`src/rtl/muldiv_pkg.sv`:
```
// Shared types for the iterative multiply/divide unit.
package muldiv_pkg;

    typedef enum logic [1:0] {
        OP_MULT  = 2'b00,
        OP_MULTU = 2'b01,
        OP_DIV   = 2'b10,
        OP_DIVU  = 2'b11
    } op_e;

    typedef enum logic [1:0] {
        ST_IDLE = 2'b00,
        ST_RUN  = 2'b01,
        ST_FIX  = 2'b10
    } state_e;

    function automatic logic op_is_div(input op_e o);
        return o[1];
    endfunction

    function automatic logic op_is_signed(input op_e o);
        return ~o[0];
    endfunction

endpackage

```
`src/rtl/muldiv.sv`:
```
// Iterative N-bit multiply (shift-add) and divide (restoring) sharing one N+1-bit adder.
//
//   state | meaning
//   IDLE  | waiting for start; hi/lo hold the last result
//   RUN   | first cycle loads operand magnitudes, then N iteration cycles
//   FIX   | sign correction / divide-by-zero handling, write hi/lo, pulse done
module muldiv
    import muldiv_pkg::*;
#(
    parameter int N = 32
) (
    input  logic         clk,
    input  logic         reset,
    input  logic         start,
    input  logic [1:0]   op,
    input  logic [N-1:0] A,
    input  logic [N-1:0] B,
    output logic         busy,
    output logic         done,
    output logic [N-1:0] hi,
    output logic [N-1:0] lo
);

    localparam int CW = $clog2(N) + 1;
    localparam logic [CW-1:0] LAST_IT = CW'(N - 1);

    state_e         state_q, state_d;
    logic [CW-1:0]  cnt_q, cnt_d;
    logic           prep_q, prep_d;
    op_e            op_q, op_d;
    logic [N-1:0]   a_q, a_d;
    logic [N-1:0]   b_q, b_d;
    logic [N-1:0]   acc_q, acc_d;
    logic [N-1:0]   wrk_q, wrk_d;
    logic [N-1:0]   opb_q, opb_d;
    logic [N-1:0]   hi_q, hi_d;
    logic [N-1:0]   lo_q, lo_d;
    logic           busy_q, busy_d;
    logic           done_q, done_d;

    logic           is_div;
    logic           is_signed;
    logic [N-1:0]   mag_a, mag_b;
    logic [N:0]     shifted;
    logic [N:0]     add_x, add_y;
    logic           add_cin;
    logic [N+1:0]   add_sum;
    logic [N:0]     mul_sum;
    logic           div_ok;
    logic [2*N-1:0] prod, prod_neg;
    logic           b_zero;
    logic [N-1:0]   res_hi, res_lo;

    assign is_div    = op_is_div(op_q);
    assign is_signed = op_is_signed(op_q);

    // Negating the most-negative value yields 2^(N-1), which is exact as an unsigned N-bit magnitude.
    assign mag_a = (is_signed && a_q[N-1]) ? -a_q : a_q;
    assign mag_b = (is_signed && b_q[N-1]) ? -b_q : b_q;

    // Shared adder: acc + multiplicand for multiply, {rem, next dividend bit} - divisor for divide.
    assign shifted = {acc_q, wrk_q[N-1]};
    assign add_x   = is_div ? shifted : {1'b0, acc_q};
    assign add_y   = is_div ? ~{1'b0, opb_q} : {1'b0, opb_q};
    assign add_cin = is_div;
    assign add_sum = {1'b0, add_x} + {1'b0, add_y} + {{(N+1){1'b0}}, add_cin};

    assign mul_sum = wrk_q[0] ? add_sum[N:0] : {1'b0, acc_q};
    assign div_ok  = add_sum[N+1];

    assign prod     = {acc_q, wrk_q};
    assign prod_neg = -prod;
    assign b_zero   = (b_q == '0);

    always_comb begin
        res_hi = acc_q;
        res_lo = wrk_q;
        if (op_q == OP_MULT) begin
            if (a_q[N-1] ^ b_q[N-1]) begin
                {res_hi, res_lo} = prod_neg;
            end
        end else if (is_div) begin
            if (b_zero) begin
                res_hi = a_q;
                res_lo = '1;
            end else if (op_q == OP_DIV) begin
                if (a_q[N-1] ^ b_q[N-1]) begin
                    res_lo = -wrk_q;
                end
                if (a_q[N-1]) begin
                    res_hi = -acc_q;
                end
            end
        end
    end

    always_comb begin
        state_d = state_q;
        cnt_d   = cnt_q;
        prep_d  = prep_q;
        op_d    = op_q;
        a_d     = a_q;
        b_d     = b_q;
        acc_d   = acc_q;
        wrk_d   = wrk_q;
        opb_d   = opb_q;
        hi_d    = hi_q;
        lo_d    = lo_q;
        busy_d  = busy_q;
        done_d  = 1'b0;

        unique case (state_q)
            ST_IDLE: begin
                if (start) begin
                    state_d = ST_RUN;
                    op_d    = op_e'(op);
                    a_d     = A;
                    b_d     = B;
                    cnt_d   = '0;
                    prep_d  = 1'b1;
                    busy_d  = 1'b1;
                end
            end
            ST_RUN: begin
                if (prep_q) begin
                    prep_d = 1'b0;
                    acc_d  = '0;
                    wrk_d  = mag_a;
                    opb_d  = mag_b;
                end else begin
                    if (is_div) begin
                        acc_d = div_ok ? add_sum[N-1:0] : shifted[N-1:0];
                        wrk_d = {wrk_q[N-2:0], div_ok};
                    end else begin
                        acc_d = mul_sum[N:1];
                        wrk_d = {mul_sum[0], wrk_q[N-1:1]};
                    end
                    if (cnt_q == LAST_IT) begin
                        state_d = ST_FIX;
                        cnt_d   = '0;
                    end else begin
                        cnt_d = cnt_q + 1'b1;
                    end
                end
            end
            ST_FIX: begin
                hi_d    = res_hi;
                lo_d    = res_lo;
                busy_d  = 1'b0;
                done_d  = 1'b1;
                state_d = ST_IDLE;
            end
            default: begin
                state_d = ST_IDLE;
                busy_d  = 1'b0;
            end
        endcase
    end

    always_ff @(posedge clk) begin
        if (reset) begin
            state_q <= ST_IDLE;
            cnt_q   <= '0;
            prep_q  <= 1'b0;
            op_q    <= OP_MULT;
            a_q     <= '0;
            b_q     <= '0;
            acc_q   <= '0;
            wrk_q   <= '0;
            opb_q   <= '0;
            hi_q    <= '0;
            lo_q    <= '0;
            busy_q  <= 1'b0;
            done_q  <= 1'b0;
        end else begin
            state_q <= state_d;
            cnt_q   <= cnt_d;
            prep_q  <= prep_d;
            op_q    <= op_d;
            a_q     <= a_d;
            b_q     <= b_d;
            acc_q   <= acc_d;
            wrk_q   <= wrk_d;
            opb_q   <= opb_d;
            hi_q    <= hi_d;
            lo_q    <= lo_d;
            busy_q  <= busy_d;
            done_q  <= done_d;
        end
    end

    assign busy = busy_q;
    assign done = done_q;
    assign hi   = hi_q;
    assign lo   = lo_q;

endmodule

```
`config.mk`:
```
export PLATFORM = asap7
export DESIGN_NAME = muldiv
export DESIGN_NICKNAME = d
export VERILOG_FILES = /design/src/rtl/muldiv_pkg.sv /design/src/rtl/muldiv.sv
export SDC_FILE = /design/constraint.sdc
export NUM_CORES = 1
export LEC_CHECK = 0
export ABC_AREA = 0
export BUFFER_PORTS_ARGS = -buffer_cell BUFx2_ASAP7_75t_R
export CORE_MARGIN = 1
export CORE_UTILIZATION = 50
export CORNER = BC
export CTS_CLUSTER_SIZE = 20
export DETAILED_ROUTE_END_ITERATION = 6
export PLACE_DENSITY_LB_ADDON = 0.05
export SLEW_MARGIN = 20
export SYNTH_ARGS = -nofsm -noshare
export SYNTH_HDL_FRONTEND = slang
export SYNTH_SLANG_ARGS = --single-unit
```
`constraint.sdc`:
```
# times in ps, capacitances in fF
create_clock -name clk -period 727 [get_ports clk]
set_clock_uncertainty 20 [all_clocks]
set_input_delay 109.05 -clock clk [delete_from_list [all_inputs] [get_ports clk]]
set_output_delay 109.05 -clock clk [all_outputs]
set_load 1 [all_outputs]
```
`asap7_excerpts/config.mk`:
```
# From asap7/config.mk (excerpt)
# A value set with ?= is a default, which the design's own settings replace.
export DONT_USE_CELLS          = *x1p*_ASAP7* *xp*_ASAP7*
export DONT_USE_CELLS          += SDF* ICG*
export PLACE_DENSITY ?= 0.60
export MIN_ROUTING_LAYER       ?= M2
export MIN_CLK_ROUTING_LAYER   ?= M4
export MAX_ROUTING_LAYER       ?= M7
```
`asap7_excerpts/tech.lef`:
```
# From asap7/lef/asap7_tech_1x_201209.lef (excerpt)
LAYER M2
  TYPE ROUTING ;
  DIRECTION HORIZONTAL ;
  WIDTH 0.018 ;
  PITCH 0.045 0.036 ;
END M2
LAYER M3
  TYPE ROUTING ;
  DIRECTION VERTICAL ;
  PITCH 0.036 ;
  WIDTH 0.018 ;
END M3
LAYER M4
  TYPE ROUTING ;
  DIRECTION HORIZONTAL ;
  PITCH 0.048 ;
  WIDTH 0.024 ;
END M4
LAYER M5
  TYPE ROUTING ;
  DIRECTION VERTICAL ;
  PITCH 0.048 ;
  WIDTH 0.024 ;
END M5
LAYER M6
  TYPE ROUTING ;
  DIRECTION HORIZONTAL ;
  PITCH 0.064 ;
  WIDTH 0.032 ;
END M6
LAYER M7
  TYPE ROUTING ;
  DIRECTION VERTICAL ;
  PITCH 0.064 ;
  WIDTH 0.032 ;
  TYPE ROUTING ;
  DIRECTION VERTICAL ;
END M7
# From asap7/lef/asap7sc7p5t_28_R_1x_220121a.lef (excerpt)
SITE asap7sc7p5t
  CLASS CORE ;
  SIZE 0.054 BY 0.270 ;
END asap7sc7p5t
```
`asap7_excerpts/setRC.tcl`:
```
# From asap7/setRC.tcl (excerpt)
# kohm/um and fF/um, for estimates until the routed wires are extracted.
set_layer_rc -layer M2 -resistance 4.62311E-02 -capacitance 1.84542E-01
set_layer_rc -layer M3 -resistance 3.63251E-02 -capacitance 1.53955E-01
set_layer_rc -layer M4 -resistance 2.03083E-02 -capacitance 1.89434E-01
set_layer_rc -layer M5 -resistance 1.93005E-02 -capacitance 1.71593E-01
set_layer_rc -layer M6 -resistance 1.18619E-02 -capacitance 1.76146E-01
set_layer_rc -layer M7 -resistance 1.25311E-02 -capacitance 1.47030E-01
set_wire_rc -signal -resistance 3.23151E-02 -capacitance 1.73323E-01
set_wire_rc -clock -resistance 5.13971E-02 -capacitance 1.44549E-01
```
`asap7_excerpts/cells.lib`:
```
/* Parts of the Liberty data used for synthesis and timing (excerpt, values as in the source).
   Cells: for some kinds of gate, the type with the most total area after synthesis of the first
   run. Some cells of the worst setup path after layout of the first run are included. Delay tables
   are given for some arcs of that path, cut to the rows and columns near its slews and loads. Of an
   arc's conditions, only those that set its delay on the path are kept. The other tables are
   samples, cut to their first index points. All files have the units and conditions of the first.
   Other cells, attributes and tables are omitted. */
/* asap7/lib/NLDM/asap7sc7p5t_AO_RVT_FF_nldm_211120.lib.gz */
library (asap7sc7p5t_AO_RVT_FF_nldm_211120) {
  delay_model : table_lookup;
  capacitive_load_unit (1,ff);
  leakage_power_unit : "1pW";
  time_unit : "1ps";
  voltage_unit : "1V";
  nom_temperature : 0;
  nom_voltage : 0.77;
  operating_conditions (PVT_0P77V_0C) {
    process : 1;
    temperature : 0;
    voltage : 0.77;
  }
  lu_table_template (delay_template_7x7_x1) {
    variable_1 : input_net_transition;
    variable_2 : total_output_net_capacitance;
  }
  cell (AO21x1_ASAP7_75t_R) {
    area : 0.08748;
    leakage_power () {
      value : 82.0151;
    }
    pin (Y) {
      direction : output;
      function : "(A1 * A2) + (B)";
      timing () {
        related_pin : "B";
        timing_sense : positive_unate;
        timing_type : combinational;
        when : "(!A1 * A2)";
        cell_fall (delay_template_7x7_x1) {
          index_1 ("5, 10, 20");
          index_2 ("1.44, 2.88, 5.76");
          values ( \
            "17.1689, 20.9613, 27.8794", \
            "18.2854, 22.0666, 28.9953", \
            "20.3957, 24.1997, 31.1317" \
          );
        }
      }
    }
    pin (A1) {
      direction : input;
      capacitance : 0.620008;
    }
    pin (A2) {
      direction : input;
      capacitance : 0.634173;
    }
    pin (B) {
      direction : input;
      capacitance : 0.634463;
    }
  }
}
/* asap7/lib/NLDM/asap7sc7p5t_INVBUF_RVT_FF_nldm_220122.lib.gz */
library (asap7sc7p5t_INVBUF_RVT_FF_nldm_211120) {
  lu_table_template (delay_template_7x7_x1) {
    variable_1 : input_net_transition;
    variable_2 : total_output_net_capacitance;
  }
  cell (BUFx6f_ASAP7_75t_R) {
    area : 0.1458;
    pin (Y) {
      direction : output;
      function : "A";
      timing () {
        related_pin : "A";
        timing_sense : positive_unate;
        timing_type : combinational;
        cell_fall (delay_template_7x7_x1) {
          index_1 ("10, 20, 40, 80");
          index_2 ("23.04, 46.08, 92.16, 184.32");
          values ( \
            "22.5971, 31.841, 50.0699, 86.4332", \
            "25.6444, 34.9128, 53.1437, 89.5148", \
            "30.38, 39.6808, 57.9089, 94.2168", \
            "37.1106, 46.4456, 64.7215, 101.006" \
          );
        }
      }
    }
    pin (A) {
      direction : input;
      capacitance : 1.33316;
    }
  }
}
/* asap7/lib/NLDM/asap7sc7p5t_OA_RVT_FF_nldm_211120.lib.gz */
library (asap7sc7p5t_OA_RVT_FF_nldm_211120) {
  lu_table_template (delay_template_7x7_x1) {
    variable_1 : input_net_transition;
    variable_2 : total_output_net_capacitance;
  }
  cell (OA21x2_ASAP7_75t_R) {
    area : 0.10206;
    pin (Y) {
      direction : output;
      function : "(A1 * B) + (A2 * B)";
      timing () {
        related_pin : "A1";
        timing_sense : positive_unate;
        timing_type : combinational;
        cell_fall (delay_template_7x7_x1) {
          index_1 ("10, 20, 40");
          index_2 ("23.04, 46.08");
          values ( \
            "45.534, 72.3642", \
            "47.6281, 74.5127", \
            "51.5199, 78.3427" \
          );
        }
      }
    }
    pin (A1) {
      direction : input;
      capacitance : 0.618357;
    }
    pin (A2) {
      direction : input;
      capacitance : 0.64849;
    }
    pin (B) {
      direction : input;
      capacitance : 0.636321;
    }
  }
}
/* asap7/lib/NLDM/asap7sc7p5t_SIMPLE_RVT_FF_nldm_211120.lib.gz */
library (asap7sc7p5t_SIMPLE_RVT_FF_nldm_250407) {
  lu_table_template (delay_template_7x7) {
    variable_1 : input_net_transition;
    variable_2 : total_output_net_capacitance;
  }
  power_lut_template (power_template_7x7) {
    variable_1 : input_transition_time;
    variable_2 : total_output_net_capacitance;
  }
  cell (AND2x2_ASAP7_75t_R) {
    area : 0.08748;
    pin (Y) {
      direction : output;
      function : "(A * B)";
      timing () {
        related_pin : "A";
        timing_sense : positive_unate;
        timing_type : combinational;
        cell_fall (delay_template_7x7) {
          index_1 ("5, 10, 20, 40, 80, 160, 320");
          index_2 ("1.44, 2.88, 5.76");
          values ( \
            "14.7889, 17.0451, 20.8803", \
            "16.4898, 18.7461, 22.5859", \
            "19.8157, 22.0731, 25.917", \
            "25.0816, 27.4386, 31.3662", \
            "32.54, 35.0937, 39.1746", \
            "43.3031, 46.1448, 50.5439", \
            "59.4116, 62.6412, 67.507" \
          );
        }
      }
    }
    pin (A) {
      direction : input;
      capacitance : 0.565527;
    }
    pin (B) {
      direction : input;
      capacitance : 0.577011;
    }
  }
  cell (OR3x1_ASAP7_75t_R) {
    area : 0.08748;
    pin (Y) {
      direction : output;
      function : "(A) + (B) + (C)";
      timing () {
        related_pin : "B";
        timing_sense : positive_unate;
        timing_type : combinational;
        cell_fall (delay_template_7x7) {
          index_1 ("10, 20, 40");
          index_2 ("0.72, 1.44");
          values ( \
            "20.2748, 22.8326", \
            "22.4748, 25.0305", \
            "25.9875, 28.6273" \
          );
        }
      }
    }
    pin (A) {
      direction : input;
      capacitance : 0.653695;
    }
    pin (B) {
      direction : input;
      capacitance : 0.613187;
    }
    pin (C) {
      direction : input;
      capacitance : 0.646268;
    }
  }
  cell (XNOR2x2_ASAP7_75t_R) {
    area : 0.16038;
    cell_leakage_power : 154.365;
    leakage_power () {
      value : 154.365;
    }
    pin (Y) {
      direction : output;
      function : "(A * B) + (!A * !B)";
      internal_power () {
        related_pin : "B";
        rise_power (power_template_7x7) {
          index_1 ("5, 10, 20");
          index_2 ("1.44, 2.88");
          values ( \
            "1.28126, 1.30148", \
            "1.26902, 1.28803", \
            "1.2616, 1.28099" \
          );
        }
      }
    }
    pin (A) {
      direction : input;
      capacitance : 1.08224;
    }
    pin (B) {
      direction : input;
      capacitance : 1.01434;
    }
  }
}
/* asap7/lib/NLDM/asap7sc7p5t_SEQ_RVT_FF_nldm_220123.lib */
library (asap7sc7p5t_SEQ_RVT_FF_nldm_220123) {
  lu_table_template (delay_template_7x7) {
    variable_1 : input_net_transition;
    variable_2 : total_output_net_capacitance;
  }
  power_lut_template (passive_power_template_7x1) {
    variable_1 : input_transition_time;
  }
  cell (DFFHQNx1_ASAP7_75t_R) {
    area : 0.2916;
    leakage_power () {
      value : 150.698;
    }
    pin (QN) {
      direction : output;
      function : "IQN";
    }
    pin (CLK) {
      direction : input;
      capacitance : 0.52201;
      internal_power () {
        when : "(!D * !QN)";
        fall_power (passive_power_template_7x1) {
          index_1 ("5, 10, 20");
          values ( \
            "0.729938, 0.724046, 0.718802" \
          );
        }
      }
    }
    pin (D) {
      direction : input;
      capacitance : 0.62135;
    }
    ff (IQN,IQNN) {
      clocked_on : "CLK";
      next_state : "!D";
    }
  }
  cell (DFFHQNx3_ASAP7_75t_R) {
    area : 0.32076;
    pin (QN) {
      direction : output;
      function : "IQN";
      timing () {
        related_pin : "CLK";
        timing_sense : non_unate;
        timing_type : rising_edge;
        cell_fall (delay_template_7x7) {
          index_1 ("10, 20");
          index_2 ("2.88, 5.76");
          values ( \
            "50.7415, 56.0784", \
            "53.4892, 58.8273" \
          );
        }
      }
    }
    pin (CLK) {
      direction : input;
      capacitance : 0.522174;
    }
    pin (D) {
      direction : input;
      capacitance : 0.621641;
    }
    ff (IQN,IQNN) {
      clocked_on : "CLK";
      next_state : "!D";
    }
  }
}
```
Word level (Yosys, flattened, before mapping)
Index checks and enable logic that the tools add are counted.

Output and inout bits: 66. Bits of input ports: 69. Logic and storage cells: 78. Flip-flop bits (word level): 237.

$add $sub $neg: 8. Bitwise logic cells: 4. Equality and inequality tests: 7. Muxes and demuxes: 34. Reductions and logical operators: 12.

Operators with widths (count): $mux 32 (19); $neg 32->32 (4); $mux 33 (3); $neg 64->64 (1); $add 33x33->34 (1); $add 34x1->34 (1); $not 32->33 (1); $logic_not 32->1 (1); $mux 6 (3); $pmux 6 s2 (1); $reduce_and 2->1 (4); $add 6x1->6 const B (1); $eq 6x5->1 const B (1); $mux 2 (3); $ne 2x2->1 const B (3); $reduce_and 3->1 (2); $eq 2x2->1 const B (2); $logic_not 2->1 (2); $pmux 1 s2 (2); $pmux 2 s2 (1); $eq 2x1->1 const B (1); $logic_and 1x1->1 (2); $mux 1 (2); $not 1->1 (2); 2 further kinds (2).

Depth between registers and ports, before layout
Gate-level depths: netlist of the first run.

Depth after elaboration: 7. Depth in mapped cells: 21. Mapped depth without buffers: 13.

Worst setup path before layout of the first run
Ideal clock, no wire load.

Path type: register -> register. Start point: register op_q[1]. End point: register acc_q[29]. Slack: 216.2 ps. Setup time: 15.4 ps. Data required time: 691.6 ps. Period minus slack after synthesis: 510.8 ps. Cell stages (with the launch flop): 22. Path buffers: 10. Data arrival time: 475.3 ps. Cells stage by stage: DFFHQNx1 > BUFx6f > BUFx12f > BUFx4f > BUFx3 > BUFx3 > BUFx2 > BUFx2 > BUFx2 > BUFx2 > BUFx2 > AOI21x1 > FAx1 > OR5x1 > AO221x1 > AO211x2 > AOI21x1 > AO221x1 > AO21x1 > XNOR2x1 > AO211x2 > AO32x1.

Longest elaborated chain between the ends: 6. Elaborated cells on any way between the ends: 8. Those cells by class: add/sub: 2; mux: 6.

RTL lines: start, declared (RTL line muldiv.sv:30) `op_e op_q, op_d;`; start signal, assigned (RTL line muldiv.sv:179) `op_q <= op_d;`; $mux 33, on equally long branches (RTL line muldiv.sv:63, muldiv.sv:64); $add 33x33->34 (RTL line muldiv.sv:66) `assign add_sum = {1'b0, add_x} + {1'b0, add_y} + {{(N+1){1'b0}}, add_cin};`; $add 34x1->34 (RTL line muldiv.sv:66); $mux 33 / $mux 32 (equally long branches) (RTL line muldiv.sv:68, muldiv.sv:132); $mux 32 (*) (RTL line muldiv.sv:131) `if (is_div) begin`; $mux 32 (*) (RTL line muldiv.sv:125) `if (prep_q) begin`; end signal, assigned (RTL line muldiv.sv:168) `acc_q <= '0;`; end signal, assigned (RTL line muldiv.sv:182) `acc_q <= acc_d;`; end, declared (RTL line muldiv.sv:33) `logic [N-1:0] acc_q, acc_d;`.

Every way passes the cells marked *; elsewhere a longest branch is shown, timed or not. A chain may end at the register's enable or synchronous reset.

Worst setup path in the final report of the first run
Start point: register op_q[1]. End point: register acc_q[28].

Same word-level chain as after synthesis.

Cells and area after synthesis of the first run, for the excerpt's cell types
Cells by type: DFFHQNx1 (count 237, total area 69.109 µm²); XNOR2x2 (count 166, total area 26.623 µm²); AO21x1 (count 294, total area 25.719 µm²); AND2x2 (count 185, total area 16.184 µm²); OA21x2 (count 83, total area 8.471 µm²); OR3x1 (count 83, total area 7.261 µm²); BUFx6f (count 8, total area 1.166 µm²); types not in the excerpt (39) (count 1343, total area 134.850 µm²); all cells (count 2399, total area 289.384 µm²).

Worst setup path after layout of the first run, arc by arc
With extracted wires. A load is pins plus wire; the timer also models wire resistance, so a delay can differ from the table's value at that load.

Path type: register -> register. Clock arrival at the launching flip-flop: 66.8 ps.

Arcs: DFFHQNx3 (arc CLK to QN, edge in and out rise to fall, wire delay to the input 0.0 ps, slew at the input 14.3 ps, fanout 3, output load 4.87 fF, cell delay 55.5 ps); BUFx6f (arc A to Y, edge in and out fall to fall, wire delay to the input 0.2 ps, slew at the input 26.2 ps, fanout 85, output load 81.63 fF, cell delay 22.7 ps); AND2x2 (arc A to Y, edge in and out fall to fall, wire delay to the input 73.7 ps, slew at the input 233.6 ps, fanout 2, output load 1.99 fF, cell delay 51.8 ps); OR3x1 (arc B to Y, edge in and out fall to fall, wire delay to the input 0.1 ps, slew at the input 14.3 ps, fanout 1, output load 0.59 fF, cell delay 20.7 ps); OA211x2 (arc C to Y, edge in and out fall to fall, wire delay to the input 0.0 ps, slew at the input 9.1 ps, fanout 6, output load 4.22 fF, cell delay 33.3 ps); AND2x2 (arc A to Y, edge in and out fall to fall, wire delay to the input 0.2 ps, slew at the input 18.7 ps, fanout 2, output load 1.38 fF, cell delay 19.3 ps); AND2x2 (arc A to Y, edge in and out fall to fall, wire delay to the input 0.1 ps, slew at the input 7.3 ps, fanout 1, output load 0.55 fF, cell delay 14.2 ps); AO32x1 (arc B2 to Y, edge in and out fall to fall, wire delay to the input 0.0 ps, slew at the input 5.1 ps, fanout 1, output load 0.66 fF, cell delay 20.8 ps); AO21x1 (arc B to Y, edge in and out fall to fall, wire delay to the input 0.0 ps, slew at the input 8.3 ps, fanout 2, output load 1.86 fF, cell delay 18.9 ps); OA21x2 (arc A1 to Y, edge in and out fall to fall, wire delay to the input 0.2 ps, slew at the input 13.1 ps, fanout 45, output load 44.72 fF, cell delay 53.7 ps); BUFx3 (arc A to Y, edge in and out fall to fall, wire delay to the input 15.6 ps, slew at the input 139.7 ps, fanout 18, output load 18.37 fF, cell delay 48.8 ps); OR3x1 (arc C to Y, edge in and out fall to fall, wire delay to the input 3.1 ps, slew at the input 40.0 ps, fanout 1, output load 0.58 fF, cell delay 24.4 ps); AO32x1 (arc A3 to Y, edge in and out fall to fall, wire delay to the input 0.0 ps, slew at the input 11.7 ps, fanout 1, output load 0.71 fF, cell delay 23.3 ps); AND2x2 (arc A to Y, edge in and out fall to fall, wire delay to the input 0.1 ps, slew at the input 10.1 ps, fanout 1, output load 0.72 fF, cell delay 15.4 ps).

Data arrival time: 583.1 ps. Data required time: 769.3 ps. Slack: 186.2 ps.

==> impl_metrics.ini, run 1 <==
[layout]
area_delta_synth_final_pct = 1.94
stdcell_area_um2 = 295
final_cells = 2536
finalNetCount = 2425
diodes = 0
layout-drive-gt1-share_pct = 40.9

[synthesis]
synth_ff_type = DFFHQNx1
ys_seq_elements = 237
synth-seq-area-share_pct = 23.9
yosys_warnings = 1
async_reset_ff_share_pct = 0
syn_inst = 2399
syn-num-nets = 2469
avgSynthCellArea_um2 = 0.121
synth_cell_types = 46
synth_area_um2 = 289

[floorplanning]
ios = 135
placementRows = 88
fp.dieW_um = 26.1
coreArea_um2 = 571
die_y_um = 26.1
die_area_um2 = 679
start_util_pct = 50.7

[route]
dr_wl_m4_um = 870
routed_via_density = 8.93
drcViolationCount = 0
first_pass_iters = 4
drtIter0Drc = 617
ant_nets = 0
wl_m3_um = 3660
finalWirelength_um = 7860
via_count = 22600
wl_per_cell_um = 3.10
m2_length_um = 3200

[placement]
dpl.hpwl_um = 5820
placed_area_um2 = 289
port_buffers = 134
numPlacedInstances = 2513
gp_congestion = 0.619

[worst_setup_path]
worstPathArrival_ps = 583
cp.required_ps = 769
cp_max_fo = 85
r2r_start = op_q[1]$_SDFFE_PP0P_
critPathCaptureType = register
crit_path_start = op_q[1]$_SDFFE_PP0P_
crit_path_start_kind = register
setup.worst_path.class = reg -> reg

[pwr]
ir_drop_mv = 2.23
power_mw = 1.54
leakage_nw = 206
power_density_nw_per_um2 = 5230

[hold_path]
hold_class = reg -> reg
hp-start = hi[14]$_SDFFE_PP0P_

[sta]
hold_viol = 0
fin_hold_ws_ps = 20.5
fin_tns_setup_ps = 0
clock.fmax_mhz = 1850
worst_slew_pin_slew_ps = 243
min_period_over_period_pct = 74.4
period_minus_slack_ps = 541
rsz0062_at_grt = no
maxSlewViolCount = 0
maxSlewHeadroom_pct = 24.1
setup_viol_count_final = 0

[cts]
clock_latency_ps = 71
root_buffer = BUFx8
cts_tree = done
cts_resized = 0
clockBufferDepth = 3
cts_setup_buffers = 0
htreeDepth = 1
clk_pin_slew_ps = 14
hold_buffers = 0
cts_sinks = 237
numCtsBuffers = 16

[global_routing]
grt_pass1_wl_um = 11500
grt_pass1_vias = 19400
grt_max_degree = 121
grt_usage_pct = 13.5
gr-total-overflow = 0

[status]
status = finished clean

[run]
cap_violations = 0
[worst max-delay path, stage by stage (launching register included)]
cell and delay, ps:
DFFHQNx3 56, BUFx6f 23, AND2x2 52, OR3x1 21
OA211x2 33, AND2x2 19, AND2x2 14, AO32x1 21
AO21x1 19, OA21x2 54, BUFx3 49, OR3x1 24
AO32x1 23, AND2x2 15
[state kept, by name, indices dropped and copies added (netlist names)]
signal and flops:
busy 1, opb_q 32, state_q 2, b_q 32, cnt_q 6, done 1
prep_q 1, lo 32, op_q 2, hi 32, a_q 32, acc_q 32
wrk_q 32
[metrics by stage]
| step | worst slack, ps | util [%] |
|---|---|---|
| 3_3_place_gp | 250 | 50.6 |
| 6_report | 186 | 51.7 |
| 4_1_cts | 241 | 51.7 |
| 2_1_floorplan | 216 | - |
| 3_5_place_dp | 240 | 50.6 |
| 5_1_grt | 195 | 51.7 |
[cell type report]
type,count,area (µm²)
flip-flops and latches,237,69.1
clock inverters,2,0.787
repair buffers,149,11.3
multi-input cells,1782,196
well taps,176,5.13
inverters,169,7.44
fillers,3059,276
clock buffers,21,5.10
[logic make-up after synthesis]
group / count (synthesis) / share of synthesized area, %
compound gates: 827 / 31.8
simple gates: 692 / 21.5
buf+inv: 380 / 8.38
xor+xnor: 242 / 13.4
flops: 237 / 23.9
fa+ha+maj: 21 / 0.977
[final timing paths]
| check | endpoint | slack, ps | cells after the start |
|---|---|---|---|
| worst max register to register | acc_q[28]$_SDFFE_PP0P_ | 186 | 13 |
| worst min register to register | hi[14]$_SDFFE_PP0P_ | 20 | 1 |
| worst max-delay path | acc_q[28]$_SDFFE_PP0P_ | 186 | 13 |
| worst min-delay path | hi[14]$_SDFFE_PP0P_ | 20 | 1 |
[where the power goes]
group          internal (mW)  switching (mW)  leakage [nW]
sequential             0.525          0.0583          38.8
clock                  0.198           0.196          5.40
combinational          0.315           0.251           162
total                   1.04           0.505           206
[cells in the final DEF, fill, tap and decap left out, drive strengths merged, types with 2 or more instances in the layout]
cell     synthesis  routed
AO21           294     294
DFFHQN         237     237
OA211          192     192
AND2           185     185
NAND2          172     172
XNOR2          170     170
BUF            211     170
INV            169     169
OR3             83      83
OA21            83      83
XOR2            72      72
NOR2            72      72
AND3            72      72
AO221           67      67
OAI21           50      50
AOI21           50      50
AND4            42      42
OR2             38      38
AO32            23      23
MAJ             20      20
AND5            20      20
AOI211          19      19
OA22            17      17
OAI22           12      12
OA31             5       5
NAND3            4       4
AO211            3       3
AOI22            3       3
AO222            3       3
NOR3             2       2
CKINVDC          0       2
[routing by layer]
metal	GRT usage (%)	part of all wire, %	vias up
M7	0	0	-
M6	0	0	0
M5	1.62	1.6	4
M4	4.11	11	146
M3	26.0	47	1459
M2	33.9	41	12700
M1	-	-	8334
[synth_stat cells, types with 2 or more instances]
| library cell | number | area share [%] |
|---|---|---|
| BUFx2 | 183 | 4.6 |
| XNOR2x2 | 166 | 9.2 |
| AOI211x1 | 19 | 1.1 |
| BUFx3 | 15 | 0.45 |
| OA31x2 | 5 | 0.38 |
| MAJx2 | 20 | 0.91 |
| AND2x2 | 185 | 5.6 |
| NOR3x1 | 2 | 0.11 |
| NAND2x1 | 172 | 5.2 |
| BUFx12f | 3 | 0.27 |
| AND3x1 | 71 | 2.1 |
| AOI21x1 | 50 | 2.0 |
| OR3x1 | 83 | 2.5 |
| BUFx6f | 8 | 0.40 |
| AOI22x1 | 3 | 0.15 |
| OAI21x1 | 50 | 2.0 |
| NAND3x1 | 4 | 0.22 |
| AO211x2 | 3 | 0.24 |
| AO21x1 | 294 | 8.9 |
| AO32x1 | 23 | 0.93 |
| OR2x2 | 38 | 1.1 |
| BUFx4f | 2 | 0.081 |
| XNOR2x1 | 4 | 0.24 |
| AND5x1 | 20 | 0.81 |
| OA211x2 | 192 | 7.7 |
| OAI22x1 | 12 | 0.60 |
| OA22x2 | 17 | 0.86 |
| DFFHQNx1 | 237 | 24 |
| NOR2x1 | 72 | 2.2 |
| AND4x1 | 42 | 1.5 |
| XOR2x2 | 72 | 4.0 |
| AO222x2 | 3 | 0.18 |
| OA21x2 | 83 | 2.9 |
| INVx1 | 168 | 2.5 |
| AO221x1 | 67 | 3.4 |
Power figures use the tool's default switching activity.
==> inputs of run 2 (changes only) <==
ABC_AREA = 1   (was 0)
clock period = 443 ps   (was 727 ps; I/O delays follow)
==> run 2 against run 1 <==
Effect of this change: critical path depth rose by 1; maximum frequency rose by 22%; worst hold slack got worse by 15 ps; synthesized area rose by 12%; count of clock-buffer cells in the layout rose by 2; largest cell class unchanged; combinational power rose to 3.1 times the previous value; design area rose by 17%; clock power rose by 68%; routed wire length rose by 15%; sequential cell count did not move; register-to-register slack got worse by 190 ps; the run now ends with negative setup slack unresolved.
==> impl_metrics.ini, run 2 <==
[global_routing]
grt_max_degree = 108
gr-total-overflow = 0
grt_pass1_wl_um = 13300
grt_pass1_vias = 22000
grt_usage_pct = 14.0

[route]
via_count = 25300
dr_wl_m4_um = 1010
routed_via_density = 7.80
drcViolationCount = 0
first_pass_iters = 5
wl_m3_um = 3990
m2_length_um = 3900
wl_per_cell_um = 2.78
ant_nets = 0
drtIter0Drc = 491
finalWirelength_um = 9010

[pwr]
power_density_nw_per_um2 = 10000
power_mw = 3.46
leakage_nw = 233
clkPwrFrac_pct = 19.1
p_comb_share_pct = 50.2
ir_drop_mv = 3.85
seqPwrFrac_pct = 30.6
power_switching_mw = 1.38
power.internal_mw = 2.09
switching_share_pct = 39.8

[layout]
multi_input_comb_area_um2 = 225
seq_area_um2 = 69.1
final_cells = 3238
area_delta_synth_final_pct = 6.28
layout_commonest_cell = INVx1
diodes = 0
n_fill_cell = 3661
final_cell_mix = 336 x INVx1, 294 x AOI21x1, 292 x NAND2x1
finalNetCount = 3065
layout-drive-gt1-share_pct = 30.8

[synthesis]
yosys.cell_count.top_type = INVx1
synth-seq-area-share_pct = 21.3
syn_inst = 2868
async_reset_ff_share_pct = 0
ys_seq_elements = 237
synth_top_area_share_pct = 21.3
avgSynthCellArea_um2 = 0.113
synthTopCellsByArea = DFFHQNx1 21%, AOI21x1 11%, XOR2x2 8.6%
synth_cell_types = 45
synth_area_leader_cell = DFFHQNx1
yosys-top-cells-count = 339 x INVx1, 294 x AOI21x1, 292 x NAND2x1, 266 x NOR2x1, 251 x AO21x1
synth_ff_type = DFFHQNx1
synth_area_um2 = 324
yosys_warnings = 1
syn-num-nets = 2938

[placement]
gp_congestion = 0.630
port_buffers = 134
place_ws_ps = 49.3
dpl.hpwl_um = 7220
numPlacedInstances = 3105

[worst_setup_path]
cp.required_ps = 474
cp_max_fo = 51
critPathCaptureType = register
max_stage_delay_ps = 59
crit_path_start_kind = register
setup.worst_path.class = reg -> reg
slowest_stage = DFFHQNx3
crit_path_cell_trace = BUFx6f -> XOR2x2 -> INVx1 -> XOR2x2 -> NAND2x2 -> NOR2x1 -> INVx2 -> OAI21x1 -> AOI21x1 -> OAI21x1 -> BUFx6f -> OA21x2 -> AOI21x1 -> OAI21x1
r2r_setup_slack_ps = -0.04
path_common_cell = OAI21x1
worstPathArrival_ps = 474

[floorplanning]
placementRows = 94
ios = 135
coreArea_um2 = 646
die_area_um2 = 755
start_util_pct = 50.2
fp.dieW_um = 27.5
die_y_um = 27.5

[cts]
cts_sinks = 237
clk_pin_slew_ps = 14
cts_resized = 0
htreeDepth = 1
cts_setup_buffers = 0
clockBufferDepth = 3
numCtsBuffers = 16
clock_latency_ps = 69
cts_tree = done
root_buffer = BUFx8

[sta]
worst_slew_pin_slew_ps = 244
rsz0062_at_grt = no
min_period_over_period_pct = 100
period_minus_slack_ps = 443
fin_tns_setup_ps = -0.0432
clock.fmax_mhz = 2260
maxSlewHeadroom_pct = 23.8
setup_ws_ps = -0.0432
hold_viol = 0
maxSlewViolCount = 0
setup_viol_count_final = 1

[run]
cap_violations = 0

[status]
violations = negative setup slack
status = finished, violations left

[hold_path]
hold_class = in -> reg
==> run 2: cells by family (layout without fill, tap and decap cells) <==
family	count (synthesis)	in the layout	synth area share [%]
buffers and inverters	526	660	9.40
AND/OR/NAND/NOR	882	882	25.2
flip-flops	237	237	21.3
AO/OA/AOI/OAI	1019	1019	34.0
XOR/XNOR	202	202	10.0
adder cells (fa/ha/maj)	2	2	0.103
==> run 2: area by class of cell <==
type,instances,area share (%)
Clock buffer,23,1.64
Clock inverter,2,0.123
Inverter,349,4.50
Multi-Input combinational cell,2105,65.2
Sequential cell,237,20.1
Tap cell,236,2.00
Timing Repair Buffer,286,6.49
==> run 2: per-stage QoR <==
stage                     hold WS, ps  area, µm²  util, %
after floorplan                  19.8        324        -
after global placement           21.9        331     51.2
after global routing             2.18        345     53.4
after CTS                      0.0422        345     53.4
after detailed placement         22.0        331     51.2
final                            5.20        345     53.4
==> run 2: worst paths after layout <==
path                            to  cells after the start                  start
min            a_q[9]$_SDFFE_PP0P_                      3                   A[9]
max          acc_q[1]$_SDFFE_PP0P_                     14   op_q[1]$_SDFFE_PP0P_
max reg2reg  acc_q[1]$_SDFFE_PP0P_                     14   op_q[1]$_SDFFE_PP0P_
min reg2reg  cnt_q[5]$_SDFFE_PP0P_                      2  cnt_q[5]$_SDFFE_PP0P_
==> run 2: worst max-delay path, delay by kind of cell (launching register included) <==
family / cells / cell delay, ps
compound gates: 6 / 89
xor+xnor: 2 / 80
buf+inv: 4 / 70
flops: 1 / 59
simple gates: 2 / 29
==> run 2: power groups by stage <==
stage | sequential [mW] | combinational (mW) | clock (mW)
after floorplan | 1.04 | 1.53 | 0
after global placement | 1.08 | 1.70 | 0
after detailed placement | 1.09 | 1.70 | 0
after CTS | 1.06 | 1.73 | 0.666
after global routing | 1.07 | 1.80 | 0.690
final | 1.06 | 1.74 | 0.662
==> run 2: per-layer routing <==
metal / global-route usage [%] / up-vias
M1: - / 9665
M2: 37.1 / 14000
M3: 25.8 / 1550
M4: 3.82 / 96
M5: 1.38 / 2
M6: 0 / 0
M7: 0 / -
==> run 2: what timing repair did <==
action,4_1_cts,5_1_grt
hold buffers,108,0
endpoints found under the hold margin,67,0
setup endpoints to repair,0,0
